This run uses the IHP SG13G2 PDK with a modified .lib file. The gates' delay, capacitance and power values were changed, so the results differ from those of the original IHP SG13G2. The other PDK files (.lef, .gds, wire RC) are unchanged.

$ cat src/rtl/pkt_wr_sched_if.sv
// Descriptor handshake and writer launch/done signals between the capture
// front end, the packet write scheduler and the DDR packet writer.
interface pkt_wr_sched_if;
    logic        desc_valid;
    logic        desc_ready;
    logic [15:0] desc_len;
    logic        wr_ctrl;
    logic [31:0] control;
    logic [31:0] pkt_begin;
    logic [31:0] pkt_end;
    logic        wr_ctrl_rdy;

    modport master (
        input  desc_valid, desc_len, wr_ctrl_rdy,
        output desc_ready, wr_ctrl, control, pkt_begin, pkt_end
    );

    modport slave (
        output desc_valid, desc_len, wr_ctrl_rdy,
        input  desc_ready, wr_ctrl, control, pkt_begin, pkt_end
    );
endinterface

$ cat src/rtl/pkt_wr_sched.sv
// Packet write scheduler: allocates word-aligned regions in a circular capture
// buffer, launches the packet writer and commits the write pointer on done.
//
// state       | meaning
// ------------+----------------------------------------------------------
// S_IDLE      | disabled; captures ring geometry when enable rises
// S_WAIT_DESC | ready for a packet-length descriptor
// S_CHECK     | legality / free-space evaluation; stalls here when full
// S_START     | one-cycle writer start pulse, timeout counter loaded
// S_BUSY      | waiting for writer done or timeout
// S_COMMIT    | new write pointer visible; return to WAIT_DESC or IDLE
// S_ERROR     | writer timed out; parked until enable drops
module pkt_wr_sched #(
    parameter int unsigned TIMEOUT_CYCLES = 4096,
    parameter int unsigned MAX_PKT_BYTES  = 2048
) (
    input  logic               clk_i,
    input  logic               reset_n_i,
    input  logic               enable_i,
    input  logic [31:0]        buf_base_i,
    input  logic [31:0]        buf_size_i,
    input  logic [31:0]        host_rd_ptr_i,
    input  logic               drop_on_full_i,
    pkt_wr_sched_if.master     bus,
    output logic [31:0]        commit_ptr_o,
    output logic [31:0]        pkt_count_o,
    output logic [31:0]        drop_count_o,
    output logic               timeout_err_o,
    output logic               busy_o
);

    typedef enum logic [2:0] {
        S_IDLE, S_WAIT_DESC, S_CHECK, S_START, S_BUSY, S_COMMIT, S_ERROR
    } state_t;

    // Down-counter hits zero on the cycle the up-count from the pulse reaches TIMEOUT_CYCLES-1.
    localparam logic [31:0] TMO_LOAD = 32'(TIMEOUT_CYCLES - 2);
    localparam logic [31:0] MAX_LEN  = 32'(MAX_PKT_BYTES);

    state_t      state_q, state_d;
    logic [31:0] base_q, base_d;
    logic [31:0] size_q, size_d;
    logic [31:0] wr_ptr_q, wr_ptr_d;
    logic [15:0] len_q, len_d;
    logic [31:0] start_q, start_d;
    logic [31:0] pkt_begin_q, pkt_begin_d;
    logic [31:0] pkt_end_q, pkt_end_d;
    logic [31:0] commit_ptr_q, commit_ptr_d;
    logic [31:0] pkt_count_q, pkt_count_d;
    logic [31:0] drop_count_q, drop_count_d;
    logic        timeout_err_q, timeout_err_d;
    logic [31:0] tmo_cnt_q, tmo_cnt_d;

    logic [31:0] len_r, used, free, start_c, need, end_off, wr_ptr_next;
    logic        fits_linear, illegal;

    always_comb begin
        len_r       = ({16'h0, len_q} + 32'd3) & ~32'd3;
        used        = (wr_ptr_q >= host_rd_ptr_i) ? (wr_ptr_q - host_rd_ptr_i)
                                                  : (wr_ptr_q - host_rd_ptr_i + size_q);
        free        = size_q - used - 32'd4;
        fits_linear = (wr_ptr_q + len_r) <= size_q;
        // A packet that would cross the end restarts at offset 0; the tail is skipped.
        start_c     = fits_linear ? wr_ptr_q : 32'd0;
        need        = fits_linear ? len_r : (size_q - wr_ptr_q) + len_r;
        illegal     = (len_q == 16'd0) || ({16'h0, len_q} > MAX_LEN) ||
                      (len_r > size_q - 32'd4);
        end_off     = start_q + len_r;
        wr_ptr_next = (end_off == size_q) ? 32'd0 : end_off;
    end

    always_comb begin
        state_d       = state_q;
        base_d        = base_q;
        size_d        = size_q;
        wr_ptr_d      = wr_ptr_q;
        len_d         = len_q;
        start_d       = start_q;
        pkt_begin_d   = pkt_begin_q;
        pkt_end_d     = pkt_end_q;
        commit_ptr_d  = commit_ptr_q;
        pkt_count_d   = pkt_count_q;
        drop_count_d  = drop_count_q;
        timeout_err_d = timeout_err_q;
        tmo_cnt_d     = tmo_cnt_q;

        unique case (state_q)
            S_IDLE: begin
                if (enable_i) begin
                    base_d        = buf_base_i;
                    size_d        = buf_size_i;
                    wr_ptr_d      = 32'd0;
                    commit_ptr_d  = 32'd0;
                    timeout_err_d = 1'b0;
                    state_d       = S_WAIT_DESC;
                end
            end
            S_WAIT_DESC: begin
                if (bus.desc_valid) begin
                    len_d   = bus.desc_len;
                    state_d = S_CHECK;
                end else if (!enable_i) begin
                    state_d = S_IDLE;
                end
            end
            S_CHECK: begin
                if (illegal || ((need > free) && drop_on_full_i)) begin
                    drop_count_d = drop_count_q + 32'd1;
                    state_d      = S_WAIT_DESC;
                end else if (need <= free) begin
                    start_d     = start_c;
                    pkt_begin_d = base_q + start_c;
                    pkt_end_d   = base_q + start_c + len_r;
                    state_d     = S_START;
                end
            end
            S_START: begin
                tmo_cnt_d = TMO_LOAD;
                state_d   = S_BUSY;
            end
            S_BUSY: begin
                // Done wins over a timeout landing on the same cycle.
                if (bus.wr_ctrl_rdy) begin
                    wr_ptr_d     = wr_ptr_next;
                    commit_ptr_d = wr_ptr_next;
                    pkt_count_d  = pkt_count_q + 32'd1;
                    state_d      = S_COMMIT;
                end else if (tmo_cnt_q == 32'd0) begin
                    timeout_err_d = 1'b1;
                    state_d       = S_ERROR;
                end else begin
                    tmo_cnt_d = tmo_cnt_q - 32'd1;
                end
            end
            S_COMMIT: begin
                state_d = enable_i ? S_WAIT_DESC : S_IDLE;
            end
            S_ERROR: begin
                if (!enable_i) state_d = S_IDLE;
            end
            default: state_d = S_IDLE;
        endcase
    end

    always_ff @(posedge clk_i or negedge reset_n_i) begin
        if (!reset_n_i) begin
            state_q       <= S_IDLE;
            base_q        <= 32'd0;
            size_q        <= 32'd0;
            wr_ptr_q      <= 32'd0;
            len_q         <= 16'd0;
            start_q       <= 32'd0;
            pkt_begin_q   <= 32'd0;
            pkt_end_q     <= 32'd0;
            commit_ptr_q  <= 32'd0;
            pkt_count_q   <= 32'd0;
            drop_count_q  <= 32'd0;
            timeout_err_q <= 1'b0;
            tmo_cnt_q     <= 32'd0;
        end else begin
            state_q       <= state_d;
            base_q        <= base_d;
            size_q        <= size_d;
            wr_ptr_q      <= wr_ptr_d;
            len_q         <= len_d;
            start_q       <= start_d;
            pkt_begin_q   <= pkt_begin_d;
            pkt_end_q     <= pkt_end_d;
            commit_ptr_q  <= commit_ptr_d;
            pkt_count_q   <= pkt_count_d;
            drop_count_q  <= drop_count_d;
            timeout_err_q <= timeout_err_d;
            tmo_cnt_q     <= tmo_cnt_d;
        end
    end

    assign bus.desc_ready = (state_q == S_WAIT_DESC);
    assign bus.wr_ctrl    = (state_q == S_START);
    assign bus.control    = {16'h0, len_q};
    assign bus.pkt_begin  = pkt_begin_q;
    assign bus.pkt_end    = pkt_end_q;
    assign commit_ptr_o   = commit_ptr_q;
    assign pkt_count_o    = pkt_count_q;
    assign drop_count_o   = drop_count_q;
    assign timeout_err_o  = timeout_err_q;
    assign busy_o         = (state_q != S_IDLE) && (state_q != S_WAIT_DESC);

endmodule
$ cat src/flat_wrapper.sv
// flat-port wrapper written by rule: the top's interface ports become plain ports
module pkt_wr_sched_flat 
#(
    parameter int unsigned TIMEOUT_CYCLES = 4096,
    parameter int unsigned MAX_PKT_BYTES  = 2048
)
  (clk_i, reset_n_i, enable_i, buf_base_i, buf_size_i, host_rd_ptr_i, drop_on_full_i, commit_ptr_o, pkt_count_o, drop_count_o, timeout_err_o, busy_o, bus_desc_valid, bus_desc_len, bus_wr_ctrl_rdy, bus_desc_ready, bus_wr_ctrl, bus_control, bus_pkt_begin, bus_pkt_end);
  pkt_wr_sched_if bus_i ();
  input  logic clk_i;
  input  logic reset_n_i;
  input  logic enable_i;
  input  logic [31:0] buf_base_i;
  input  logic [31:0] buf_size_i;
  input  logic [31:0] host_rd_ptr_i;
  input  logic drop_on_full_i;
  output logic [31:0] commit_ptr_o;
  output logic [31:0] pkt_count_o;
  output logic [31:0] drop_count_o;
  output logic timeout_err_o;
  output logic busy_o;
  input wire logic [$bits(bus_i.desc_valid)-1:0] bus_desc_valid;
  input wire logic [$bits(bus_i.desc_len)-1:0] bus_desc_len;
  input wire logic [$bits(bus_i.wr_ctrl_rdy)-1:0] bus_wr_ctrl_rdy;
  output wire logic [$bits(bus_i.desc_ready)-1:0] bus_desc_ready;
  output wire logic [$bits(bus_i.wr_ctrl)-1:0] bus_wr_ctrl;
  output wire logic [$bits(bus_i.control)-1:0] bus_control;
  output wire logic [$bits(bus_i.pkt_begin)-1:0] bus_pkt_begin;
  output wire logic [$bits(bus_i.pkt_end)-1:0] bus_pkt_end;
  assign bus_i.desc_valid = bus_desc_valid;
  assign bus_i.desc_len = bus_desc_len;
  assign bus_i.wr_ctrl_rdy = bus_wr_ctrl_rdy;
  assign bus_desc_ready = bus_i.desc_ready;
  assign bus_wr_ctrl = bus_i.wr_ctrl;
  assign bus_control = bus_i.control;
  assign bus_pkt_begin = bus_i.pkt_begin;
  assign bus_pkt_end = bus_i.pkt_end;
  pkt_wr_sched #(.TIMEOUT_CYCLES(TIMEOUT_CYCLES), .MAX_PKT_BYTES(MAX_PKT_BYTES)) u_core (.clk_i(clk_i), .reset_n_i(reset_n_i), .enable_i(enable_i), .buf_base_i(buf_base_i), .buf_size_i(buf_size_i), .host_rd_ptr_i(host_rd_ptr_i), .drop_on_full_i(drop_on_full_i), .bus(bus_i), .commit_ptr_o(commit_ptr_o), .pkt_count_o(pkt_count_o), .drop_count_o(drop_count_o), .timeout_err_o(timeout_err_o), .busy_o(busy_o));
endmodule
$ cat config.mk
export PLATFORM = ihp-sg13g2
export DESIGN_NAME = pkt_wr_sched_flat
export DESIGN_NICKNAME = d
export VERILOG_FILES = /design/src/rtl/pkt_wr_sched_if.sv /design/src/rtl/pkt_wr_sched.sv /design/src/flat_wrapper.sv
export SDC_FILE = /design/constraint.sdc
export NUM_CORES = 1
export LEC_CHECK = 0
export BUFFER_PORTS_ARGS = -buffer_cell sg13g2_buf_2
export CORE_MARGIN = 20
export CORE_UTILIZATION = 38
export CTS_BUF_LIST = sg13g2_buf_8 sg13g2_buf_16
export DETAILED_ROUTE_END_ITERATION = 8
export GPL_TIMING_DRIVEN = 0
export LIB_FILES = /design/modified/sg13g2_stdcell_typ_1p20V_25C.lib
export PLACE_DENSITY_LB_ADDON = 0.2
export SETUP_SLACK_MARGIN = 0.4
export SYNTH_ARGS = -nofsm -noshare
export SYNTH_HDL_FRONTEND = slang
export SYNTH_SLANG_ARGS = --single-unit
export TNS_END_PERCENT = 10
$ cat constraint.sdc
create_clock -name clk_i -period 9.93 [get_ports clk_i]
set_input_delay 1.986 -clock clk_i [delete_from_list [all_inputs] [get_ports clk_i]]
set_output_delay 1.986 -clock clk_i [all_outputs]
set_load 0.02 [all_outputs]
$ cat ihp-sg13g2_excerpts/config.mk
# Some lines of ihp-sg13g2/config.mk
# The design's config.mk overrides what is set with ?=.
export DONT_USE_CELLS += \
sg13g2_lgcp_1 \
sg13g2_sighold \
sg13g2_slgcp_1 \
sg13g2_dfrbp_2
export MIN_ROUTING_LAYER    ?= Metal2
export MAX_ROUTING_LAYER    ?= Metal5
$ cat ihp-sg13g2_excerpts/tech.lef
# Some lines of ihp-sg13g2/lef/sg13g2_tech.lef
LAYER Metal2
  TYPE ROUTING ;
  DIRECTION VERTICAL ;
  PITCH 0.48 ;
  WIDTH 0.20 ;
END Metal2
LAYER Metal3
  TYPE ROUTING ;
  DIRECTION HORIZONTAL ;
  PITCH 0.42 ;
  WIDTH 0.20 ;
END Metal3
LAYER Metal4
  TYPE ROUTING ;
  DIRECTION VERTICAL ;
  PITCH 0.48 ;
  WIDTH 0.20 ;
END Metal4
LAYER Metal5
  TYPE ROUTING ;
  DIRECTION HORIZONTAL ;
  PITCH 0.42 ;
  WIDTH 0.20 ;
END Metal5
# Some lines of ihp-sg13g2/lef/sg13g2_stdcell.lef
SITE CoreSite
  CLASS CORE ;
  SIZE 0.48 BY 3.78 ;
END CoreSite
$ cat ihp-sg13g2_excerpts/setRC.tcl
# Some lines of ihp-sg13g2/setRC.tcl
# Resistance in kohm and capacitance in pF, per um of wire. Final timing uses extracted values instead.
set_layer_rc -layer Metal2 -resistance 2.53519E-03 -capacitance 1.69121E-04
set_layer_rc -layer Metal3 -resistance 1.54329E-03 -capacitance 1.82832E-04
set_layer_rc -layer Metal4 -resistance 6.31424E-04 -capacitance 1.66454E-04
set_layer_rc -layer Metal5 -resistance 6.84051E-04 -capacitance 8.57431E-05
set_wire_rc -signal -resistance 2.07259E-03 -capacitance 1.73072E-04
set_wire_rc -clock -resistance 2.48603E-03 -capacitance 1.44812E-04
$ cat ihp-sg13g2_excerpts/modified/cells.lib
/* Modified .lib (not the original IHP SG13G2 values) */
/* An excerpt, not the whole library; the values are the modified ones that the flow read. Cells:
   for some kinds of gate, the type with the most total area after synthesis. Some cells of the
   worst setup path after synthesis are included. Delay tables are given for some arcs of that path,
   cut to the rows and columns near its slews and loads. Where several tables fit an arc's edges,
   the slowest sets its delay; tables that set no delay on this path are left out. The other tables
   are samples, cut to their first index points. Everything else is left out. */
/* /design/modified/sg13g2_stdcell_typ_1p20V_25C.lib (modified) */
library (sg13g2_stdcell_typ_1p20V_25C) {
  delay_model : table_lookup;
  capacitive_load_unit (1,pf);
  leakage_power_unit : "1pW";
  time_unit : "1ns";
  voltage_unit : "1V";
  nom_voltage : 1.2;
  power_lut_template (POWER_7x7ds1) {
    variable_1 : input_transition_time;
    variable_2 : total_output_net_capacitance;
  }
  lu_table_template (TIMING_DELAY_7x7ds1) {
    variable_1 : input_net_transition;
    variable_2 : total_output_net_capacitance;
  }
  power_lut_template (passive_POWER_7x1ds1) {
    variable_1 : input_transition_time;
  }
  cell (sg13g2_a21oi_1) {
    area : 9.072;
    cell_leakage_power : 85.8578;
    pin (Y) {
      direction : "output";
      function : "!((A1*A2)+B1)";
    }
    pin (A1) {
      direction : "input";
      capacitance : 0.00262211;
    }
    pin (A2) {
      direction : "input";
      capacitance : 0.00265306;
    }
    pin (B1) {
      direction : "input";
      capacitance : 0.00250411;
    }
  }
  cell (sg13g2_a21oi_2) {
    area : 14.5152;
    pin (Y) {
      direction : "output";
      function : "!((A1*A2)+B1)";
      timing () {
        related_pin : "A2";
        timing_sense : negative_unate;
        timing_type : combinational;
        cell_fall (TIMING_DELAY_7x7ds1) {
          index_1 ("0.0186, 0.0966, 0.174, 0.3294, 0.6408");
          index_2 ("0.001, 0.0468");
          values ( \
            "0.0692327, 0.234472", \
            "0.116791, 0.29803", \
            "0.147282, 0.352886", \
            "0.189193, 0.443479", \
            "0.244984, 0.584984" \
          );
        }
      }
    }
    pin (A1) {
      direction : "input";
      capacitance : 0.00505734;
    }
    pin (A2) {
      direction : "input";
      capacitance : 0.00528984;
    }
    pin (B1) {
      direction : "input";
      capacitance : 0.0049069;
    }
  }
  cell (sg13g2_and2_1) {
    area : 9.072;
    cell_leakage_power : 99.0792;
    pin (X) {
      direction : "output";
      function : "(A*B)";
    }
    pin (A) {
      direction : "input";
      capacitance : 0.00211032;
    }
    pin (B) {
      direction : "input";
      capacitance : 0.00210498;
    }
  }
  cell (sg13g2_and3_1) {
    area : 12.7008;
    pin (X) {
      direction : "output";
      function : "(A*B*C)";
      timing () {
        related_pin : "B";
        timing_sense : positive_unate;
        timing_type : combinational;
        cell_rise (TIMING_DELAY_7x7ds1) {
          index_1 ("0.0966, 0.174, 0.3294");
          index_2 ("0.001, 0.0234, 0.039");
          values ( \
            "0.199863, 0.317192, 0.385171", \
            "0.234936, 0.35483, 0.422961", \
            "0.287252, 0.411938, 0.479915" \
          );
        }
      }
    }
    pin (A) {
      direction : "input";
      capacitance : 0.00210465;
    }
    pin (B) {
      direction : "input";
      capacitance : 0.00208696;
    }
    pin (C) {
      direction : "input";
      capacitance : 0.00209366;
    }
  }
  cell (sg13g2_buf_1) {
    area : 7.2576;
    cell_leakage_power : 69.4997;
    pin (X) {
      direction : "output";
      function : "A";
    }
    pin (A) {
      direction : "input";
      capacitance : 0.00237656;
    }
  }
  cell (sg13g2_buf_2) {
    area : 9.072;
    pin (X) {
      direction : "output";
      function : "A";
      timing () {
        related_pin : "A";
        timing_sense : positive_unate;
        timing_type : combinational;
        cell_fall (TIMING_DELAY_7x7ds1) {
          index_1 ("0.0966, 0.174");
          index_2 ("0.001, 0.0468");
          values ( \
            "0.0944088, 0.155345", \
            "0.117547, 0.18033" \
          );
        }
      }
    }
    pin (A) {
      direction : "input";
      capacitance : 0.00275022;
    }
  }
  cell (sg13g2_dfrbpq_1) {
    area : 48.9888;
    cell_leakage_power : 255.258;
    pin (Q) {
      direction : "output";
      function : "IQ";
      timing () {
        related_pin : "CLK";
        timing_sense : non_unate;
        timing_type : rising_edge;
        cell_rise (TIMING_DELAY_7x7ds1) {
          index_1 ("0.0186, 0.0966");
          index_2 ("0.001, 0.0234, 0.039");
          values ( \
            "0.236031, 0.33455, 0.399957", \
            "0.292763, 0.39215, 0.457732" \
          );
        }
      }
    }
    pin (CLK) {
      direction : "input";
      capacitance : 0.00285277;
      internal_power () {
        rise_power (passive_POWER_7x1ds1) {
          index_1 ("0.0186, 0.0966");
          values ( \
            "0.00640714, 0.00618309" \
          );
        }
      }
    }
    pin (D) {
      direction : "input";
      capacitance : 0.00146221;
    }
    pin (RESET_B) {
      direction : "input";
      capacitance : 0.00523926;
    }
    ff (IQ,IQN) {
      clear : "RESET_B'";
      clocked_on : "CLK";
      next_state : "D";
    }
  }
  cell (sg13g2_inv_1) {
    area : 5.4432;
    cell_leakage_power : 47.8824;
    pin (Y) {
      direction : "output";
      function : "!(A)";
      timing () {
        related_pin : "A";
        timing_sense : negative_unate;
        timing_type : combinational;
        cell_rise (TIMING_DELAY_7x7ds1) {
          index_1 ("0.0186, 0.0966");
          index_2 ("0.001, 0.0234, 0.039");
          values ( \
            "0.0292019, 0.120554, 0.181955", \
            "0.0565634, 0.180878, 0.244726" \
          );
        }
      }
    }
    pin (A) {
      direction : "input";
      capacitance : 0.00232263;
    }
  }
  cell (sg13g2_mux2_1) {
    area : 18.144;
    cell_leakage_power : 137.95;
    pin (X) {
      direction : "output";
      function : "(!S*A0)+(S*A1)";
      timing () {
        related_pin : "A0";
        timing_sense : positive_unate;
        timing_type : combinational;
        cell_rise (TIMING_DELAY_7x7ds1) {
          index_1 ("0.0186, 0.0966, 0.174");
          index_2 ("0.001, 0.0234");
          values ( \
            "0.104979, 0.198819", \
            "0.152169, 0.246451", \
            "0.184282, 0.27975" \
          );
        }
      }
    }
    pin (A0) {
      direction : "input";
      capacitance : 0.00208541;
    }
    pin (A1) {
      direction : "input";
      capacitance : 0.00216346;
    }
    pin (S) {
      direction : "input";
      capacitance : 0.00378773;
    }
  }
  cell (sg13g2_nand2_1) {
    area : 7.2576;
    cell_leakage_power : 38.9979;
    pin (Y) {
      direction : "output";
      function : "!(A*B)";
    }
    pin (A) {
      direction : "input";
      capacitance : 0.00245304;
    }
    pin (B) {
      direction : "input";
      capacitance : 0.0025314;
    }
  }
  cell (sg13g2_nand2b_2) {
    area : 14.5152;
    pin (Y) {
      direction : "output";
      function : "!(!A_N*B)";
      timing () {
        related_pin : "B";
        timing_sense : negative_unate;
        timing_type : combinational;
        cell_fall (TIMING_DELAY_7x7ds1) {
          index_1 ("0.0186, 0.0966");
          index_2 ("0.001, 0.0468");
          values ( \
            "0.0398699, 0.187189", \
            "0.0703952, 0.247045" \
          );
        }
      }
    }
    pin (A_N) {
      direction : "input";
      capacitance : 0.00186973;
    }
    pin (B) {
      direction : "input";
      capacitance : 0.00477331;
    }
  }
  cell (sg13g2_nor2_1) {
    area : 7.2576;
    cell_leakage_power : 84.582;
    pin (Y) {
      direction : "output";
      function : "!(A+B)";
      timing () {
        related_pin : "A";
        timing_sense : negative_unate;
        timing_type : combinational;
        cell_rise (TIMING_DELAY_7x7ds1) {
          index_1 ("0.0186, 0.0966");
          index_2 ("0.001, 0.0234");
          values ( \
            "0.0503375, 0.2075", \
            "0.0787327, 0.244848" \
          );
        }
      }
    }
    pin (A) {
      direction : "input";
      capacitance : 0.00337515;
    }
    pin (B) {
      direction : "input";
      capacitance : 0.00324016;
    }
  }
  cell (sg13g2_o21ai_1) {
    area : 9.072;
    cell_leakage_power : 84.8488;
    pin (Y) {
      direction : "output";
      function : "!((A1+A2)*B1)";
      timing () {
        related_pin : "A2";
        timing_sense : negative_unate;
        timing_type : combinational;
        cell_rise (TIMING_DELAY_7x7ds1) {
          index_1 ("0.0186, 0.0966");
          index_2 ("0.001, 0.0234");
          values ( \
            "0.0994225, 0.367819", \
            "0.149426, 0.428386" \
          );
        }
      }
      internal_power () {
        related_pin : "B1";
        rise_power (POWER_7x7ds1) {
          index_1 ("0.0186, 0.0966");
          index_2 ("0.001, 0.0234, 0.039");
          values ( \
            "0.0012946, 0.00168719, 0.00168136", \
            "0.00117737, 0.00150676, 0.00153655" \
          );
        }
      }
    }
    pin (A1) {
      direction : "input";
      capacitance : 0.00360756;
    }
    pin (A2) {
      direction : "input";
      capacitance : 0.00357444;
    }
    pin (B1) {
      direction : "input";
      capacitance : 0.0034343;
    }
  }
  cell (sg13g2_or2_1) {
    area : 9.072;
    cell_leakage_power : 87.3202;
    pin (X) {
      direction : "output";
      function : "(A+B)";
      timing () {
        related_pin : "A";
        timing_sense : positive_unate;
        timing_type : combinational;
        cell_fall (TIMING_DELAY_7x7ds1) {
          index_1 ("0.0186, 0.0966");
          index_2 ("0.001, 0.0234, 0.039");
          values ( \
            "0.17062, 0.289572, 0.355863", \
            "0.224642, 0.345107, 0.411457" \
          );
        }
      }
    }
    pin (A) {
      direction : "input";
      capacitance : 0.001975;
    }
    pin (B) {
      direction : "input";
      capacitance : 0.0018377;
    }
  }
  cell (sg13g2_tielo) {
    area : 7.2576;
    cell_leakage_power : 46.2784;
    pin (L_LO) {
      direction : "output";
      function : "0";
    }
  }
  cell (sg13g2_xnor2_1) {
    area : 14.5152;
    cell_leakage_power : 169.447;
    pin (Y) {
      direction : "output";
      function : "!(A^B)";
      timing () {
        related_pin : "B";
        timing_sense : positive_unate;
        timing_type : combinational;
        when : "A";
        cell_rise (TIMING_DELAY_7x7ds1) {
          index_1 ("0.0186, 0.0966");
          index_2 ("0.001, 0.0234, 0.039");
          values ( \
            "0.112319, 0.222578, 0.293212", \
            "0.165546, 0.278292, 0.349582" \
          );
        }
      }
      internal_power () {
        related_pin : "B";
        rise_power (POWER_7x7ds1) {
          index_1 ("0.0186, 0.0966");
          index_2 ("0.001, 0.0234, 0.039");
          values ( \
            "0.00843194, 0.0083969, 0.0082056", \
            "0.00807452, 0.00824163, 0.00820102" \
          );
        }
      }
    }
    pin (A) {
      direction : "input";
      capacitance : 0.00573423;
    }
    pin (B) {
      direction : "input";
      capacitance : 0.00519008;
    }
  }
}
(results with the modified .lib)
Use of the excerpt's cells after synthesis --
Instances and area:
- dfrbpq_1 | count 306, area of all instances 14990.6 um^2
- xnor2_1 | count 422, area of all instances 6125.4 um^2
- o21ai_1 | count 520, area of all instances 4717.4 um^2
- buf_1 | count 635, area of all instances 4608.6 um^2
- nand2_1 | count 525, area of all instances 3810.2 um^2
- nor2_1 | count 502, area of all instances 3643.3 um^2
- mux2_1 | count 173, area of all instances 3138.9 um^2
- a21oi_1 | count 339, area of all instances 3075.4 um^2
- and2_1 | count 156, area of all instances 1415.2 um^2
- buf_2 | count 118, area of all instances 1070.5 um^2
- inv_1 | count 180, area of all instances 979.8 um^2
- and3_1 | count 65, area of all instances 825.6 um^2
- or2_1 | count 80, area of all instances 725.8 um^2
- a21oi_2 | count 14, area of all instances 203.2 um^2
- nand2b_2 | count 1, area of all instances 14.5 um^2
- tielo | count 1, area of all instances 7.3 um^2
- types not in the excerpt (24) | count 1390, area of all instances 15787.0 um^2
- total | count 5427, area of all instances 65138.7 um^2

Slew, load and delay along the worst setup path after synthesis --
OpenSTA, ideal clock, no wires.
Launch: path type input to register, input arrival 1.9860 ns
Arc by arc:
- buf_4 | arc A to X, transitions rise to rise, input transition 0.0000 ns, fanout 7, output load 0.0234 pF, arc delay 0.0768 ns, output arrival 2.0628 ns
- nand2b_2 | arc B to Y, transitions rise to fall, input transition 0.0385 ns, fanout 1, output load 0.0037 pF, arc delay 0.0569 ns, output arrival 2.1196 ns
- buf_4 | arc A to X, transitions fall to fall, input transition 0.0409 ns, fanout 8, output load 0.0284 pF, arc delay 0.0895 ns, output arrival 2.2092 ns
- a221oi_1 | arc B2 to Y, transitions fall to rise, input transition 0.0359 ns, fanout 2, output load 0.0045 pF, arc delay 0.2460 ns, output arrival 2.4551 ns
- nand3b_1 | arc A_N to Y, transitions rise to rise, input transition 0.2138 ns, fanout 1, output load 0.0040 pF, arc delay 0.1832 ns, output arrival 2.6383 ns
- buf_4 | arc A to X, transitions rise to rise, input transition 0.0633 ns, fanout 5, output load 0.0132 pF, arc delay 0.1016 ns, output arrival 2.7399 ns
- a22oi_1 | arc A1 to Y, transitions rise to fall, input transition 0.0315 ns, fanout 1, output load 0.0027 pF, arc delay 0.0970 ns, output arrival 2.8370 ns
- buf_2 | arc A to X, transitions fall to fall, input transition 0.0994 ns, fanout 3, output load 0.0089 pF, arc delay 0.1058 ns, output arrival 2.9427 ns
- or2_1 | arc A to X, transitions fall to fall, input transition 0.0289 ns, fanout 1, output load 0.0037 pF, arc delay 0.1922 ns, output arrival 3.1349 ns
- buf_4 | arc A to X, transitions fall to fall, input transition 0.0598 ns, fanout 10, output load 0.0332 pF, arc delay 0.1016 ns, output arrival 3.2365 ns
- a221oi_1 | arc A2 to Y, transitions fall to rise, input transition 0.0397 ns, fanout 2, output load 0.0054 pF, arc delay 0.2830 ns, output arrival 3.5195 ns
- a22oi_1 | arc A1 to Y, transitions rise to fall, input transition 0.2372 ns, fanout 1, output load 0.0027 pF, arc delay 0.2014 ns, output arrival 3.7208 ns
- [21 not listed]
- and3_1 | arc B to X, transitions rise to rise, input transition 0.1619 ns, fanout 1, output load 0.0038 pF, arc delay 0.2442 ns, output arrival 7.5147 ns
- o21ai_1 | arc A2 to Y, transitions rise to fall, input transition 0.0582 ns, fanout 1, output load 0.0024 pF, arc delay 0.0976 ns, output arrival 7.6123 ns
- a21o_1 | arc A2 to X, transitions fall to fall, input transition 0.0678 ns, fanout 2, output load 0.0065 pF, arc delay 0.2315 ns, output arrival 7.8438 ns
- o21ai_1 | arc A2 to Y, transitions fall to rise, input transition 0.0649 ns, fanout 1, output load 0.0024 pF, arc delay 0.1458 ns, output arrival 7.9896 ns
- a21o_1 | arc A1 to X, transitions rise to rise, input transition 0.1304 ns, fanout 1, output load 0.0054 pF, arc delay 0.2408 ns, output arrival 8.2304 ns
- a21oi_2 | arc A2 to Y, transitions rise to fall, input transition 0.0678 ns, fanout 2, output load 0.0065 pF, arc delay 0.1204 ns, output arrival 8.3508 ns
- o21ai_1 | arc A2 to Y, transitions fall to rise, input transition 0.0816 ns, fanout 3, output load 0.0134 pF, arc delay 0.2934 ns, output arrival 8.6442 ns
- a21oi_2 | arc A2 to Y, transitions rise to fall, input transition 0.2904 ns, fanout 1, output load 0.0088 pF, arc delay 0.2201 ns, output arrival 8.8644 ns
- buf_8 | arc A to X, transitions fall to fall, input transition 0.1318 ns, fanout 6, output load 0.0451 pF, arc delay 0.1237 ns, output arrival 8.9880 ns
- buf_16 | arc A to X, transitions fall to fall, input transition 0.0351 ns, fanout 10, output load 0.0243 pF, arc delay 0.0728 ns, output arrival 9.0609 ns
- nand3_1 | arc B to Y, transitions fall to rise, input transition 0.0205 ns, fanout 1, output load 0.0052 pF, arc delay 0.0612 ns, output arrival 9.1221 ns
- xnor2_1 | arc B to Y, transitions rise to rise, input transition 0.0906 ns, fanout 1, output load 0.0014 pF, arc delay 0.1637 ns, output arrival 9.2858 ns
At the end point: arrival time 9.2858 ns, required time 9.7130 ns, slack 0.4272 ns

(results with the modified .lib)
==> run summary <==
# Taps -> 0
Clk Latency, worst-skew pair -> 0.30 ns
Layout Cells excl Fill -> 6,251
max-fanout violation count -> 0
Crit path largest cell delay -> 0.45 ns
global-route usage over all layers -> 0.1253
# Max-Cap Violations -> 0
Num CTS Buffers -> 48
CP Capture Type -> flop
ratio of cells with drive above 1 in the final layout -> 0.1061
Worst Hold Endpoint -> u_core.tmo_cnt_q[31]
worst vdd ir -> 8.904 mV
Chip Height -> 454.0 um
CP startpoint kind -> input port
Pwr Density -> 129.9 mW/mm2
# setup viols final -> 128
vias per cell -> 6.557
CP Data Arrival Time -> 10.71 ns
Min-Delay Path Depth -> 1
Peak Freq -> 0.09417 GHz
Setup CP Type -> in2reg
hold_buf cts -> 0
Net Sw Frac -> 0.5628
failing checks -> setup timing
DRC Markers -> 0
clock network power share -> 0.089
Worst-Margin Slew -> 0.6990 ns
Placer Congestion -> 0.5370
CP Data Required Time -> 10.02 ns
die span in x -> 454.0 um
clock buffer depth -> 3
Place WS -> -5.940 ns
Seq/Total Area, Yosys -> 0.2301
HP Start -> u_core.tmo_cnt_q[31]
Synthesis Warnings -> 1
fin nets -> 6,365
DPL Wire Length -> 173.3 mm
r2r setup slk -> -0.36 ns
Rows -> 108
Internal Power -> 4.291 mW
Cell Area, Synth -> 0.06514 mm2
# placed instances -> 6,019
Final Worst Setup Slack -> -0.6894 ns
Cell Area, Placed -> 0.06994 mm2
Switch Pwr -> 5.531 mW
Final Cycle Share -> 1.069
status -> finished with violations
average wire per standard cell -> 33.27 um
vias in the first global route -> 39,270
Area Overhead vs Synth -> 16.15%
Top Ports -> 314
initial core utilization -> 0.3857
min cycle time layout -> 10.62 ns
Final Slew Violations -> 0
CTS root buf -> buf_16
DRT antenna net count -> 0
Post-Synthesis Cells -> 5,427
Critical-path top delay cell -> a221oi_1
CTS tree -> done
Clock Pin Slew Worst Setup and Hold Paths -> 0.02 ns
FF-to-FF End -> u_core.drop_count_o[28]
Hold Crit Class -> reg2reg
worst reg2reg startpoint -> u_core.len_q[4]
RSZ-0062 raised after global routing -> true
DRT Wirelength -> 208.0 mm
die area -> 0.2061 mm2
Pleak -> 4802 nW
Comb power frac -> 0.777
Final Util -> 0.4479
largest net degree at the start of global routing -> 9
worst-path fanout max -> 8
Final Skew -> 0.02377 ns
worst r2r path cells -> 49
Hold WS -> 0.4466 ns
Worst slew margin -> 0.7212
Flop pwr share -> 0.134
DR vias -> 40,990
area of the core -> 0.1689 mm2
PortBufs -> 274
endpoints failing hold -> 0
H-tree depth -> 3
Mapped Avg Cell Area -> 12.00 um2
first-pass GRT wire length -> 298.6 mm
antenna violations before repair -> 7
Iter 0 DRT Violations -> 2,870
Clock Sinks -> 306
Netlist cell types -> 40
fin area -> 0.07566 mm2
fill count -> 10,790
CP dominant cell by count -> buf_1
Congestion Overflow GR -> 0
FF+latch count, synth -> 306
drt pass-1 iters -> 5
[placed cells by master (no fill, tap or decap), drive strengths merged, types with 65 or more instances in the layout]
cell type,count
o21ai,520
nand2,528
nand3,222
xor2,102
or2,80
nor2b,65
nand2b,119
and2,156
nor2,502
nor4,68
nand4,107
a22oi,98
a221oi,138
xnor2,422
nor3,181
a21oi,353
and3,66
a21o,113
mux2,173
inv,186
dfrbpq,306
buf,1601
[layout make-up]
class                      count  area (um2)  area share
antenna                        3       16.33   0.0002158
multi-input combinational   4139       42930      0.5673
tie                           16       116.1    0.001535
clock buffer                  50        2268     0.02998
buffer                       796        7122     0.09412
timing repair buffer         755        7201     0.09518
inverter                     185        1016     0.01343
clock inverter                 1       5.443  0.00007194
sequential                   306       14990      0.1981
[per-stage QoR]
stage / total power [mW] / TNS (ns)
finish: 9.827 / -70.89
global route: 10.66 / -136.78
CTS: 9.524 / -62.57
detailed placement: 8.499 / -689.23
global placement: 8.261 / -410.47
floorplan: 6.477 / 0
[worst max-delay path by stage]
stage	from	endpoint	slack, ns
after floorplan	host_rd_ptr_i[0]	u_core.drop_count_o[11]	0.43
after global placement	host_rd_ptr_i[25]	u_core.bus.pkt_end[31]	-3.37
after detailed placement	host_rd_ptr_i[25]	u_core.bus.pkt_begin[30]	-5.94
after CTS	host_rd_ptr_i[0]	u_core.drop_count_o[30]	-0.59
after global routing	host_rd_ptr_i[0]	u_core.drop_count_o[28]	-1.18
final	host_rd_ptr_i[0]	u_core.drop_count_o[28]	-0.69
[critical path: cells and delay by family]
family,cells,cell delay [ns]
AND/OR/NAND/NOR,10,1.66
buffers and inverters,38,3.30
XOR/XNOR,3,0.71
AO/OA/AOI/OAI,16,3.02
[power by group through the flow]
| stage | clock (mW) | combinational [mW] | sequential [mW] |
|---|---|---|---|
| after floorplan | 0 | 5.11 | 1.37 |
| after global placement | 0 | 6.93 | 1.33 |
| after detailed placement | 0 | 7.18 | 1.32 |
| after CTS | 0.881 | 7.33 | 1.31 |
| after global routing | 0.926 | 8.40 | 1.34 |
| final | 0.879 | 7.63 | 1.31 |
[flip-flops by register name, indices dropped and copies added, names as in the netlist, 32 cells and up]
signal               cells
u_core.start_q          32
u_core.tmo_cnt_q        32
u_core.pkt_count_o      32
u_core.size_q           32
u_core.bus.pkt_end      32
u_core.commit_ptr_o     32
u_core.drop_count_o     32
u_core.base_q           32
[cells in the mapped netlist]
cell | count | area share
buf_1 | 635 | 0.071
nand2_1 | 525 | 0.058
o21ai_1 | 520 | 0.072
nor2_1 | 502 | 0.056
xnor2_1 | 422 | 0.094
a21oi_1 | 339 | 0.047
dfrbpq_1 | 306 | 0.23
nand3_1 | 222 | 0.031
inv_1 | 180 | 0.015
nor3_1 | 178 | 0.025
mux2_1 | 173 | 0.048
and2_1 | 156 | 0.022
a221oi_1 | 138 | 0.031
buf_2 | 118 | 0.016
nand2b_1 | 118 | 0.016
a21o_1 | 112 | 0.022
nand4_1 | 107 | 0.018
xor2_1 | 102 | 0.023
a22oi_1 | 98 | 0.016
or2_1 | 80 | 0.011
nor4_1 | 66 | 0.011
and3_1 | 65 | 0.013
nor2b_1 | 64 | 0.0089
or3_1 | 44 | 0.0086
and4_1 | 40 | 0.0089
buf_4 | 34 | 0.0076
nand3b_1 | 25 | 0.0049
or4_1 | 17 | 0.0038
a21oi_2 | 14 | 0.0031
buf_8 | 7 | 0.0025
inv_2 | 5 | 0.00056
nand2_2 | 3 | 0.00050
nor3_2 | 3 | 0.00075
buf_16 | 2 | 0.0014
nor4_2 | 2 | 0.00067
a21o_2 | 1 | 0.00022
and3_2 | 1 | 0.00019
nand2b_2 | 1 | 0.00022
nor2b_2 | 1 | 0.00019
tielo | 1 | 0.00011
[per-layer routing]
layer   share of wire  track usage  up-vias  wire (um)
Metal5         0.0034     0.001384        -        716
Metal4          0.065     0.006615       64      13600
Metal3           0.48       0.2184     1589      99760
Metal2           0.45       0.2804    19180      93920
Metal1              -            -    20160          -
[kinds of logic (layout without fill, tap and decap cells)]
family,count (synthesis),in the layout,synth area share
simple gates,2220,2220,0.2986
buf+inv,981,1787,0.1143
compound gates,1222,1222,0.1919
flops,306,306,0.2301
other cells,1,19,0.0001114
xor+xnor,524,524,0.1168
mux,173,173,0.04819
[repair_timing]
item                                    in CTS  in global routing
gates resized for setup                    213                 58
setup buffers                              123                 55
endpoints found under the hold margin        0                  0
pin swaps                                   77                 85
endpoints found under the setup margin     128                158
Power figures use the tool's default switching activity.
